===== src/rtl/alu_div_seq_if.sv =====
// Request/response and shared-ALU bus for alu_div_seq.
// slave = divider side, master = requester plus the shared ALU.
interface alu_div_seq_if #(
  parameter int WIDTH = 32
);
  logic             start;
  logic             is_signed;
  logic [WIDTH-1:0] dividend;
  logic [WIDTH-1:0] divisor;
  logic             busy;
  logic             done;
  logic [WIDTH-1:0] quotient;
  logic [WIDTH-1:0] remainder;
  logic             div_by_zero;
  logic             alu_own;
  logic [WIDTH-1:0] alu_a;
  logic [WIDTH-1:0] alu_b;
  logic [3:0]       alu_aluc;
  logic [WIDTH-1:0] alu_r;
  logic             alu_carry;

  modport slave (
    input  start, is_signed,
    input  dividend, divisor,
    output busy, done,
    output quotient, remainder,
    output div_by_zero,
    output alu_own, alu_a,
    output alu_b, alu_aluc,
    input  alu_r, alu_carry
  );

  modport master (
    output start, is_signed,
    output dividend, divisor,
    input  busy, done,
    input  quotient, remainder,
    input  div_by_zero,
    input  alu_own, alu_a,
    input  alu_b, alu_aluc,
    output alu_r, alu_carry
  );
endinterface


===== src/rtl/alu_div_seq.sv =====
// Multi-cycle DIV/DIVU sequencer: restoring division on the shared ALU.
// Ports: clk, rst_n (async low), bus (alu_div_seq_if.slave).
module alu_div_seq #(
  parameter int         WIDTH     = 32,
  parameter logic [3:0] ALUC_SUBU = 4'b0001
) (
  input logic          clk,
  input logic          rst_n,
  alu_div_seq_if.slave bus
);

  localparam int CW = $clog2(WIDTH);

  typedef enum logic [2:0] {
    IDLE,
    NEG_A,
    NEG_B,
    ITER,
    FIX_Q,
    FIX_R,
    DONE
  } state_t;

  state_t st;
  state_t st_nx;
  state_t acc_nx;

  logic [WIDTH-1:0] quo;
  logic [WIDTH-1:0] rem;
  logic [WIDTH-1:0] dvs;
  logic [CW-1:0]    cnt;
  logic             sa;
  logic             sb;
  logic             sgn;
  logic             dbz;

  logic             accept;
  logic             zdiv;
  logic             last;
  logic [WIDTH-1:0] sh;
  logic             qb;

  assign accept = bus.start &
                  ((st == IDLE) | (st == DONE));
  assign zdiv   = (bus.divisor == '0);
  assign last   = (cnt == CW'(WIDTH - 1));
  assign sh     = {rem[WIDTH-2:0], quo[WIDTH-1]};
  // rem msb set: the 33-bit partial remainder
  // exceeds dvs, so the 32-bit difference is exact.
  assign qb     = rem[WIDTH-1] | ~bus.alu_carry;

  always_comb begin
    acc_nx = ITER;
    if (zdiv)
      acc_nx = DONE;
    else if (bus.is_signed)
      acc_nx = NEG_A;
  end

  always_ff @(posedge clk or negedge rst_n) begin
    if (!rst_n)
      st <= IDLE;
    else
      st <= st_nx;
  end

  always_comb begin
    st_nx = st;
    unique case (st)
      IDLE:  if (accept) st_nx = acc_nx;
      NEG_A: st_nx = NEG_B;
      NEG_B: st_nx = ITER;
      ITER:  if (last) st_nx = sgn ? FIX_Q : DONE;
      FIX_Q: st_nx = FIX_R;
      FIX_R: st_nx = DONE;
      DONE:  st_nx = accept ? acc_nx : IDLE;
      default: st_nx = IDLE;
    endcase
  end

  always_comb begin
    bus.busy        = (st != IDLE) & (st != DONE);
    bus.alu_own     = bus.busy;
    bus.done        = (st == DONE);
    bus.quotient    = quo;
    bus.remainder   = rem;
    bus.div_by_zero = dbz;
    bus.alu_a       = '0;
    bus.alu_b       = '0;
    bus.alu_aluc    = 4'b0000;
    unique case (st)
      NEG_A: begin
        bus.alu_aluc = ALUC_SUBU;
        bus.alu_b    = quo;
      end
      NEG_B: begin
        bus.alu_aluc = ALUC_SUBU;
        bus.alu_b    = dvs;
      end
      ITER: begin
        bus.alu_aluc = ALUC_SUBU;
        bus.alu_a    = sh;
        bus.alu_b    = dvs;
      end
      FIX_Q: begin
        bus.alu_aluc = ALUC_SUBU;
        bus.alu_b    = quo;
      end
      FIX_R: begin
        bus.alu_aluc = ALUC_SUBU;
        bus.alu_b    = rem;
      end
      default: ;
    endcase
  end

  always_ff @(posedge clk or negedge rst_n) begin
    if (!rst_n) begin
      quo <= '0;
      rem <= '0;
      dvs <= '0;
      cnt <= '0;
      sa  <= 1'b0;
      sb  <= 1'b0;
      sgn <= 1'b0;
      dbz <= 1'b0;
    end else if (accept) begin
      sa  <= bus.dividend[WIDTH-1] & bus.is_signed;
      sb  <= bus.divisor[WIDTH-1] & bus.is_signed;
      sgn <= bus.is_signed;
      dvs <= bus.divisor;
      cnt <= '0;
      // Zero divisor skips straight to DONE,
      // so load the final results here.
      if (zdiv) begin
        quo <= '1;
        rem <= bus.dividend;
        dbz <= 1'b1;
      end else begin
        quo <= bus.dividend;
        rem <= '0;
        dbz <= 1'b0;
      end
    end else begin
      unique case (st)
        NEG_A: if (sa) quo <= bus.alu_r;
        NEG_B: if (sb) dvs <= bus.alu_r;
        ITER: begin
          rem <= qb ? bus.alu_r : sh;
          quo <= {quo[WIDTH-2:0], qb};
          cnt <= cnt + 1'b1;
        end
        FIX_Q: if (sa ^ sb) quo <= bus.alu_r;
        FIX_R: if (sa) rem <= bus.alu_r;
        default: ;
      endcase
    end
  end

endmodule

===== src/flat_wrapper.sv =====
// flat-port wrapper written by rule: the top's interface ports become plain ports
module alu_div_seq_flat 
#(
  parameter int         WIDTH     = 32,
  parameter logic [3:0] ALUC_SUBU = 4'b0001
)
  (clk, rst_n, bus_start, bus_is_signed, bus_dividend, bus_divisor, bus_busy, bus_done, bus_quotient, bus_remainder, bus_div_by_zero, bus_alu_own, bus_alu_a, bus_alu_b, bus_alu_aluc, bus_alu_r, bus_alu_carry);
  alu_div_seq_if #(.WIDTH(WIDTH)) bus_i ();
  input logic clk;
  input logic rst_n;
  input wire logic [$bits(bus_i.start)-1:0] bus_start;
  input wire logic [$bits(bus_i.is_signed)-1:0] bus_is_signed;
  input wire logic [$bits(bus_i.dividend)-1:0] bus_dividend;
  input wire logic [$bits(bus_i.divisor)-1:0] bus_divisor;
  output wire logic [$bits(bus_i.busy)-1:0] bus_busy;
  output wire logic [$bits(bus_i.done)-1:0] bus_done;
  output wire logic [$bits(bus_i.quotient)-1:0] bus_quotient;
  output wire logic [$bits(bus_i.remainder)-1:0] bus_remainder;
  output wire logic [$bits(bus_i.div_by_zero)-1:0] bus_div_by_zero;
  output wire logic [$bits(bus_i.alu_own)-1:0] bus_alu_own;
  output wire logic [$bits(bus_i.alu_a)-1:0] bus_alu_a;
  output wire logic [$bits(bus_i.alu_b)-1:0] bus_alu_b;
  output wire logic [$bits(bus_i.alu_aluc)-1:0] bus_alu_aluc;
  input wire logic [$bits(bus_i.alu_r)-1:0] bus_alu_r;
  input wire logic [$bits(bus_i.alu_carry)-1:0] bus_alu_carry;
  assign bus_i.start = bus_start;
  assign bus_i.is_signed = bus_is_signed;
  assign bus_i.dividend = bus_dividend;
  assign bus_i.divisor = bus_divisor;
  assign bus_busy = bus_i.busy;
  assign bus_done = bus_i.done;
  assign bus_quotient = bus_i.quotient;
  assign bus_remainder = bus_i.remainder;
  assign bus_div_by_zero = bus_i.div_by_zero;
  assign bus_alu_own = bus_i.alu_own;
  assign bus_alu_a = bus_i.alu_a;
  assign bus_alu_b = bus_i.alu_b;
  assign bus_alu_aluc = bus_i.alu_aluc;
  assign bus_i.alu_r = bus_alu_r;
  assign bus_i.alu_carry = bus_alu_carry;
  alu_div_seq #(.WIDTH(WIDTH), .ALUC_SUBU(ALUC_SUBU)) u_core (.clk(clk), .rst_n(rst_n), .bus(bus_i));
endmodule

===== config.mk =====
export PLATFORM = asap7
export DESIGN_NAME = alu_div_seq_flat
export DESIGN_NICKNAME = d
export VERILOG_FILES = /design/src/rtl/alu_div_seq_if.sv /design/src/rtl/alu_div_seq.sv /design/src/flat_wrapper.sv
export SDC_FILE = /design/constraint.sdc
export NUM_CORES = 1
export LEC_CHECK = 0
export BUFFER_PORTS_ARGS = -buffer_cell BUFx2_ASAP7_75t_R
export CORE_MARGIN = 1.2
export CORE_UTILIZATION = 50
export CORNER = BC
export CTS_BUF_LIST = BUFx8_ASAP7_75t_R BUFx16f_ASAP7_75t_R
export DETAILED_ROUTE_END_ITERATION = 8
export PLACE_DENSITY_LB_ADDON = 0.3
export SYNTH_ARGS = -nofsm -noshare
export SYNTH_HDL_FRONTEND = slang
export SYNTH_SLANG_ARGS = --single-unit

===== constraint.sdc =====
# times in ps, capacitances in fF
create_clock -name clk -period 460 [get_ports clk]
set_clock_uncertainty 10 [all_clocks]
set_input_delay 92 -clock clk [delete_from_list [all_inputs] [get_ports clk]]
set_output_delay 92 -clock clk [all_outputs]
set_load 1 [all_outputs]

==> results.yml, run 1 <==
clock_network:
  htreeDepth: 3
  numCtsBuffers: 9
  path_clk_slew_ps: 15
  clock-sinks: 108
  postCtsSetupBuffers: 0
  cts_tree: "done"
  cts-resized-gates: 0
  cts.root.buffer_cell: "BUFx8"
  clk_latency_ps: 43
  hold_buffers: 0
  clockBufferDepth: 2
place:
  dp.cells: 1342
  finalWeightedCongestion: 0.571
  hpwl_um: 2400
  io_buffers: 233
min_path:
  min_to: "u_core.cnt[3]$_DFFE_PN0P_"
  hp-start: "u_core.cnt[3]$_DFFE_PN0P_"
  hold_class: "flip-flop to flip-flop"
  whs_path_depth: 2
global_route:
  grt_pass1_wl_um: 5220
  track_usage: 0.125
  grt_pass1_vias: 9591
  m3_usage: 0.248
  busiest_layer: "M2"
  use_m2: 0.292
  grt_max_degree: 68
  grt_overflow: 0
  grtUsagem4: 0.0390
worst_setup_path:
  path_max_fanout: 46
  crit_arrival_ps: 286
  r2r_slack_ps: 92
  worstReg2RegStart: "u_core.st[2]$_DFFE_PN0P_"
  reg2reg_depth: 6
  startpoint_type: "flip-flop"
  worst_setup_path_end_kind: "output pin"
  crit_type: "flip-flop to output pin"
  worstPathRequired_ps: 358
  r2r-end: "u_core.bus.remainder[31]$_DFFE_PN0P_"
run_status:
  status: "completed"
pwr:
  leakage_nw: 69.0
  power_density_nw_per_um2: 22600
  combPwrFrac: 0.660
  switching_share: 0.423
  power.internal_w: 0.00188
  clockPowerShare: 0.078
  pwr-share-seq: 0.262
  p_switching_w: 0.00138
  ir_drop_v: 0.00650
yosys:
  async_flop_share: 1.00
  postSynthAreaPerCell_um2: 0.127
  synth_commonest_cells: "108 x DFFASRHQNx1, 100 x INVx1, 100 x NOR2x1"
  synth_most_common_cell: "DFFASRHQNx1"
  syn_area_um2: 123
  yosysUniqueCellTypes: 38
  syn_inst: 969
  synth_area_leaders: "DFFASRHQNx1 33%, NOR2x1 7.1%, AO22x1 6.7%"
  ys.flop_type: "DFFASRHQNx1"
  synth_warnings: 1
  ys_seq_elements: 108
  synth_top_area_cell: "DFFASRHQNx1"
  yosysSeqAreaShare: 0.333
  yosysTopAreaCellShare: 0.333
detailed_routing:
  wl_um: 3460
  drtPass1Iterations: 4
  drc_errors: 0
  ant_nets: 0
  routed_wire_length_per_instance_um: 2.54
  drtIter0Drc: 257
  avgViaCountPerCell: 7.85
  vias: 10700
floorplanning:
  die_h_um: 18.1
  core_area_um2: 240
  rows: 57
  start_util: 0.512
  fp.dieW_um: 18.1
  io_pins: 237
  dieArea_um2: 327
job:
  drv_cap: 0
sta:
  finalHoldViolCount: 0
  fin_tns_setup_ps: 0
  tightest_slew_ps: 163
  drv_slew: 0
  finalSetupViolCount: 0
  fin_crit_sh: 0.843
  grt_setup_unrepaired: "no"
  min_period_ps: 388
  relSlewSlack: 0.492
  fmax_ghz: 2.58
  holdWs_ps: 42.4
layout:
  fin_cells: 1358
  drive_gt1_frac: 0.364
  area.growth.synth_to_final_pct: 17.4
  fillers: 1361
  nNetsFinal: 1340
  postLayoutCoreUtil: 0.601
  num_antenna_cells: 0
placed cells by master (no fill, tap or decap), drive strengths merged:
cell       instances
AO31               2
OAI22             30
NAND3              1
AND3              42
OR4               40
BUF              265
AO21              71
AOI211             1
AOI21              3
OA21              39
OR2                1
OA211             28
AO221             32
OR5                2
OA33               2
NOR2             100
AND4               3
TIELO              3
OR3               41
DFFASRHQN        108
TIEHI            108
NAND2             40
XNOR2              4
AND2              71
INV              106
OAI21              5
XOR2               1
AO32               2
AO22              63
OA22              30
power by group through the flow:
stage	sequential [W]	clock, W	combinational [W]
6_report	0.000854	0.000255	0.00215
5_1_grt	0.000865	0.000265	0.00225
4_1_cts	0.000852	0.000256	0.00215
3_5_place_dp	0.000860	0	0.00214
3_3_place_gp	0.000859	0	0.00212
2_1_floorplan	0.000819	0	0.00176
sequential cells by signal, summed over array words and instances (netlist names):
| signal | cells |
|---|---|
| u_core.bus.quotient | 32 |
| u_core.bus.remainder | 32 |
| u_core.dvs | 32 |
| u_core.cnt | 5 |
| u_core.st | 3 |
| u_core.bus.div_by_zero | 1 |
| u_core.sa | 1 |
| u_core.sb | 1 |
| u_core.sgn | 1 |
cell type report:
| type | instances | area, µm² | area share |
|---|---|---|---|
| Tie cell | 111 | 4.86 | 0.0336 |
| Timing Repair Buffer | 252 | 19.1 | 0.132 |
| Inverter | 103 | 4.59 | 0.0318 |
| Multi-Input combinational cell | 654 | 69.0 | 0.478 |
| Tap cell | 114 | 3.32 | 0.0230 |
| Clock inverter | 3 | 0.219 | 0.00152 |
| Clock buffer | 13 | 2.27 | 0.0158 |
| Sequential cell | 108 | 40.9 | 0.284 |
through the flow:
stage                     instance area (µm²)  total power [W]  setup slack (ps)
after floorplan                           128          0.00258               183
after global placement                    142          0.00298               124
after detailed placement                  142          0.00300               124
after CTS                                 144          0.00325              81.5
after global routing                      144          0.00338              65.9
final                                     144          0.00326              72.3
metal layers:
layer	wire [µm]	vias to the layer above
M7	0	-
M6	0	0
M5	130	0
M4	506	141
M3	1630	937
M2	1190	5742
M1	-	3842
cell families (layout without fill, tap and decap cells):
group                  after synthesis  in the layout  synth area share
XOR/XNOR                             5              5           0.00665
AO/OA/AOI/OAI                      308            308             0.303
other                                2            111          0.000712
AND/OR/NAND/NOR                    341            341             0.250
buffers and inverters              205            371             0.106
flip-flops                         108            108             0.333
worst max-delay path, cell delays in order (launching register included):
cell and delay, ps:
DFFASRHQNx1 49, BUFx3 43, NAND2x2 69, BUFx6f 33
OAI22x1 13, BUFx2 17
worst max path at each step:
stage	cells past startpoint	startpoint	end	slack [ps]
finish	5	u_core.st[2]$_DFFE_PN0P_	bus_alu_b[12]	72
detailed placement	7	u_core.st[2]$_DFFE_PN0P_	u_core.bus.quotient[15]$_DFFE_PN0P_	124
global placement	6	u_core.st[2]$_DFFE_PN0P_	u_core.bus.remainder[26]$_DFFE_PN0P_	124
CTS	5	u_core.st[2]$_DFFE_PN0P_	bus_alu_b[10]	81
floorplan	7	u_core.st[0]$_DFFE_PN0P_	bus_alu_b[10]	183
global route	5	u_core.st[2]$_DFFE_PN0P_	bus_alu_b[12]	66
(Power assumes the default switching activity.)
==> inputs of run 2 (changes only) <==
==> constraint.sdc (replaced) <==
# times in ps, capacitances in fF
create_clock -name clk -period 350 [get_ports clk]
set_clock_uncertainty 10 [all_clocks]
set_input_delay 70 -clock clk [delete_from_list [all_inputs] [get_ports clk]]
set_output_delay 70 -clock clk [all_outputs]
set_load 1 [all_outputs]
==> results.yml, run 2 (synthesized netlist as in run 1, its figures left out) <==
run_status:
  status: "completed"
sta:
  min_period_ps: 332
  fin_tns_setup_ps: 0
  tightest_slew_ps: 184
  relSlewSlack: 0.425
  grt_setup_unrepaired: "no"
  drv_slew: 0
  fmax_ghz: 3.01
  fin_crit_sh: 0.948
  finalHoldViolCount: 0
  finalSetupViolCount: 0
min_path:
  min_to: "u_core.dvs[7]$_DFFE_PN0P_"
  whs_path_depth: 2
  hp-start: "bus_alu_r[7]"
  hold_class: "input port to flip-flop"
clock_network:
  cts_tree: "done"
  cts-resized-gates: 0
  clk_latency_ps: 44
  postCtsSetupBuffers: 0
  numCtsBuffers: 9
  hold_buffers: 0
  clock-sinks: 108
  path_clk_slew_ps: 16
  clockBufferDepth: 2
  cts.root.buffer_cell: "BUFx8"
  htreeDepth: 3
worst_setup_path:
  crit_type: "flip-flop to output pin"
  worst_setup_path_end_kind: "output pin"
  path_delay_family: "buffers and inverters"
  slowest_stage: "DFFASRHQNx1"
  cpPeakStageDelay_ps: 52
  worstReg2RegStart: "u_core.st[2]$_DFFE_PN0P_"
  path_depth: 5
  r2r_slack_ps: 38
  path_max_fanout: 32
  startpoint_type: "flip-flop"
  reg2reg_depth: 7
  cp_common_cell: "BUFx3"
  crit_arrival_ps: 252
  worstPathRequired_ps: 270
  r2r-end: "u_core.bus.quotient[9]$_DFFE_PN0P_"
  critPathBufInv: 3
  crit_chain: "BUFx3 -> NAND2x2 -> BUFx3 -> OAI22x1 -> BUFx2"
global_route:
  grt_overflow: 0
  grt_pass1_wl_um: 5230
  track_usage: 0.125
  grt_pass1_vias: 9848
  grt_max_degree: 109
detailed_routing:
  vias: 10800
  drc_errors: 0
  drtPass1Iterations: 4
  drtIter0Drc: 310
  wl_um: 3470
  routed_wire_length_per_instance_um: 2.54
  ant_nets: 0
  avgViaCountPerCell: 7.91
pwr:
  leakage_nw: 69.4
  power.internal_w: 0.00244
  power_density_nw_per_um2: 29500
  clockPowerShare: 0.071
  p_switching_w: 0.00182
  switching_share: 0.426
  pwr-share-seq: 0.263
  combPwrFrac: 0.667
  ir_drop_v: 0.00984
place:
  finalWeightedCongestion: 0.567
  io_buffers: 233
  placed_cell_area_um2: 143
  hpwl_um: 2360
floorplanning:
  core_area_um2: 240
  start_util: 0.512
  io_pins: 237
  rows: 57
  fp.dieW_um: 18.1
  dieArea_um2: 327
  die_h_um: 18.1
layout:
  seqCellArea_um2: 40.9
  fillers: 1368
  postLayoutCellArea_um2: 145
  drive_gt1_frac: 0.367
  area.growth.synth_to_final_pct: 17.8
  num_antenna_cells: 0
  multi_input_area_um2: 69.0
  final_cell_mix: "233 x BUFx2, 108 x DFFASRHQNx1, 108 x TIEHIx1"
  nNetsFinal: 1348
  final_common_cell: "BUFx2"
job:
  drv_cap: 0
## run 2: changes by cell type in the layout (fill, tap and decap cells not counted)
cell and change:
BUFx6f +2, INVx1 +1, BUFx3 +6, INVx4 +2, INVx2 -1, INVx3 +1
INVx5 -1, BUFx8 -3
## run 2: how the worst max path moves through the flow
stage                                                 endpoint                     start
final                                             bus_alu_b[8]  u_core.st[2]$_DFFE_PN0P_
after CTS                                        bus_alu_b[29]  u_core.st[2]$_DFFE_PN0P_
after floorplan                                  bus_alu_b[10]  u_core.st[0]$_DFFE_PN0P_
after global placement    u_core.bus.remainder[14]$_DFFE_PN0P_  u_core.st[2]$_DFFE_PN0P_
after global routing                              bus_alu_b[8]  u_core.st[2]$_DFFE_PN0P_
after detailed placement  u_core.bus.remainder[11]$_DFFE_PN0P_  u_core.st[2]$_DFFE_PN0P_
## run 2: cell type report
class	count	share of cell area
Tie cell	111	0.0336
Multi-Input combinational cell	654	0.477
Clock buffer	10	0.0121
Timing Repair Buffer	260	0.137
Clock inverter	5	0.00242
Sequential cell	108	0.283
Tap cell	114	0.0230
Inverter	103	0.0317
## run 2: worst reg2reg max path: stages, from the launching register on
cell and delay [ps]:
DFFASRHQNx1 51, BUFx3 42, XNOR2x1 38, NAND3x2 11, BUFx3 29, OA211x2 95, NOR2x1 7, AO22x1 16
## run 2: metal layers
metal	vias to the layer above	wire [µm]	track usage	part of all wire
M1	3856	-	-	-
M2	5842	1150	0.282	0.33
M3	972	1700	0.262	0.49
M4	127	502	0.0363	0.14
M5	2	115	0.0298	0.033
M6	0	1	0	0.00029
M7	-	0	0	0
## run 2: per-stage QoR
| stage | worst slack, ps | instances | hold slack [ps] | utilization | total power (W) |
|---|---|---|---|---|---|
| 2_1_floorplan | 95.2 | 1078 | 38.8 | - | 0.00339 |
| 3_3_place_gp | 65.0 | 1350 | 41.0 | 0.594 | 0.00394 |
| 3_5_place_dp | 58.6 | 1350 | 40.9 | 0.594 | 0.00396 |
| 4_1_cts | 22.4 | 1365 | 31.0 | 0.603 | 0.00426 |
| 5_1_grt | 11.0 | 1365 | 30.3 | 0.603 | 0.00442 |
| 6_report | 18.3 | 1365 | 32.2 | 0.603 | 0.00426 |
## run 2: power by group through the flow
stage	Combinational [W]	Sequential, W	Clock [W]
floorplan	0.00231	0.00108	0
global placement	0.00281	0.00112	0
detailed placement	0.00283	0.00113	0
CTS	0.00284	0.00112	0.000302
global route	0.00297	0.00113	0.000315
finish	0.00284	0.00112	0.000301
==> inputs of run 3 (changes only) <==
==> constraint.sdc (replaced) <==
# times in ps, capacitances in fF
create_clock -name clk -period 290 [get_ports clk]
set_clock_uncertainty 10 [all_clocks]
set_input_delay 58 -clock clk [delete_from_list [all_inputs] [get_ports clk]]
set_output_delay 58 -clock clk [all_outputs]
set_load 1 [all_outputs]
==> results.yml, run 3 (synthesized netlist as in run 1, its figures left out) <==
global_route:
  grt_pass1_wl_um: 5330
  grt_max_degree: 58
  track_usage: 0.127
  grt_pass1_vias: 9936
  grt_overflow: 0
pwr:
  power_density_nw_per_um2: 35600
  combPwrFrac: 0.672
  p_total_w: 0.00524
  pwr-share-seq: 0.257
  power.internal_w: 0.00300
  p_switching_w: 0.00223
  leakage_nw: 72.3
  switching_share: 0.427
  clockPowerShare: 0.070
  ir_drop_v: 0.0116
sta:
  drv_slew: 0
  min_period_ps: 286
  fmax_ghz: 3.50
  fin_tns_setup_ps: 0
  finalHoldViolCount: 0
  tightest_slew_ps: 117
  holdWs_ps: 17.8
  finalSetupViolCount: 0
  fin_crit_sh: 0.985
  relSlewSlack: 0.633
  grt_setup_unrepaired: "no"
clock_network:
  hold_buffers: 0
  cts.root.buffer_cell: "BUFx8"
  numCtsBuffers: 9
  htreeDepth: 3
  clock-sinks: 108
  clk_latency_ps: 44
  clockBufferDepth: 2
  path_clk_slew_ps: 19
  cts_tree: "done"
floorplanning:
  io_pins: 237
  start_util: 0.512
  fp.dieW_um: 18.1
  rows: 57
  core_area_um2: 240
  dieArea_um2: 327
  die_h_um: 18.1
detailed_routing:
  ant_nets: 0
  drtIter0Drc: 354
  drc_errors: 0
  vias: 11000
  avgViaCountPerCell: 7.91
  drtPass1Iterations: 4
  wl_um: 3550
  routed_wire_length_per_instance_um: 2.56
job:
  drv_cap: 0
place:
  io_buffers: 233
  finalWeightedCongestion: 0.555
  hpwl_um: 2500
layout:
  final_common_cell: "BUFx2"
  area.growth.synth_to_final_pct: 19.9
  num_antenna_cells: 0
  final_cell_mix: "233 x BUFx2, 108 x DFFASRHQNx1, 108 x TIEHIx1"
  fillers: 1333
  drive_gt1_frac: 0.378
  multi_input_area_um2: 69.0
  nNetsFinal: 1367
  seqCellArea_um2: 40.9
  postLayoutCoreUtil: 0.613
worst_setup_path:
  worstReg2RegStart: "u_core.st[1]$_DFFE_PN0P_"
  crit_arrival_ps: 218
  crit_type: "flip-flop to output pin"
  reg2reg_depth: 7
  r2r_slack_ps: 13
  r2r-end: "u_core.bus.quotient[10]$_DFFE_PN0P_"
  worstPathRequired_ps: 222
  startpoint_type: "flip-flop"
  worst_setup_path_end_kind: "output pin"
  path_max_fanout: 32
run_status:
  status: "completed"
min_path:
  whs_path_depth: 2
  min_to: "u_core.dvs[27]$_DFFE_PN0P_"
  hp-start: "bus_alu_r[27]"
  hold_class: "input port to flip-flop"
## run 3: cell count changes in the layout (fill, tap and decap cells not counted), sizes merged
cell / previous run / this run
BUF: 270 / 288
INV: 108 / 110
## run 3: final cells by class
cell class	count	area share
inverter	103	0.0312
timing repair buffer	279	0.152
clock buffer	9	0.0107
tap	114	0.0226
sequential	108	0.278
tie	111	0.0330
multi-input combinational	654	0.469
clock inverter	7	0.00406
## run 3: timing repair
item / 4_1_cts / 5_1_grt
setup buffers: 2 / 2
gates cloned: 0 / 2
gates resized for setup: 4 / 8
setup endpoints to repair: 15 / 57
pin swaps: 0 / 3
endpoints found under the hold margin: 0 / 0
## run 3: worst max-delay path, stage by stage, from the launching register on
cell,delay [ps]
DFFASRHQNx1,43
BUFx6f,17
BUFx10,18
AND3x1,25
BUFx10,23
AND2x2,21
BUFx2,13
## run 3: per-stage QoR
stage | cells | cell area [µm²] | setup WS (ps)
4_1_cts | 1381 | 147 | 0.0404
3_3_place_gp | 1363 | 144 | 28.7
3_5_place_dp | 1363 | 144 | 23.4
2_1_floorplan | 1078 | 128 | 47.2
5_1_grt | 1385 | 147 | 0.253
6_report | 1385 | 147 | 4.38
## run 3: worst max-delay path by stage
stage          slack, ps                     start                                   to
6_report               4  u_core.st[2]$_DFFE_PN0P_                        bus_alu_a[25]
5_1_grt              0.3  u_core.st[1]$_DFFE_PN0P_  u_core.bus.quotient[10]$_DFFE_PN0P_
4_1_cts             0.04  u_core.st[2]$_DFFE_PN0P_                        bus_alu_a[19]
3_5_place_dp          23  u_core.st[1]$_DFFE_PN0P_           u_core.dvs[14]$_DFFE_PN0P_
3_3_place_gp          29  u_core.st[1]$_DFFE_PN0P_           u_core.dvs[14]$_DFFE_PN0P_
2_1_floorplan         47  u_core.st[0]$_DFFE_PN0P_                        bus_alu_b[10]
## run 3: power groups by stage
stage          Combinational (W)  Sequential [W]  Clock, W
2_1_floorplan            0.00279         0.00130         0
3_3_place_gp             0.00341         0.00136         0
3_5_place_dp             0.00345         0.00136         0
4_1_cts                  0.00348         0.00134  0.000371
5_1_grt                  0.00367         0.00136  0.000386
6_report                 0.00352         0.00135  0.000369
## run 3: per-layer routing
layer	routed length (µm)	global-route usage
M2	1190	0.293
M3	1730	0.263
M4	520	0.0342
M5	103	0.0266
M6	0	0
M7	0	0
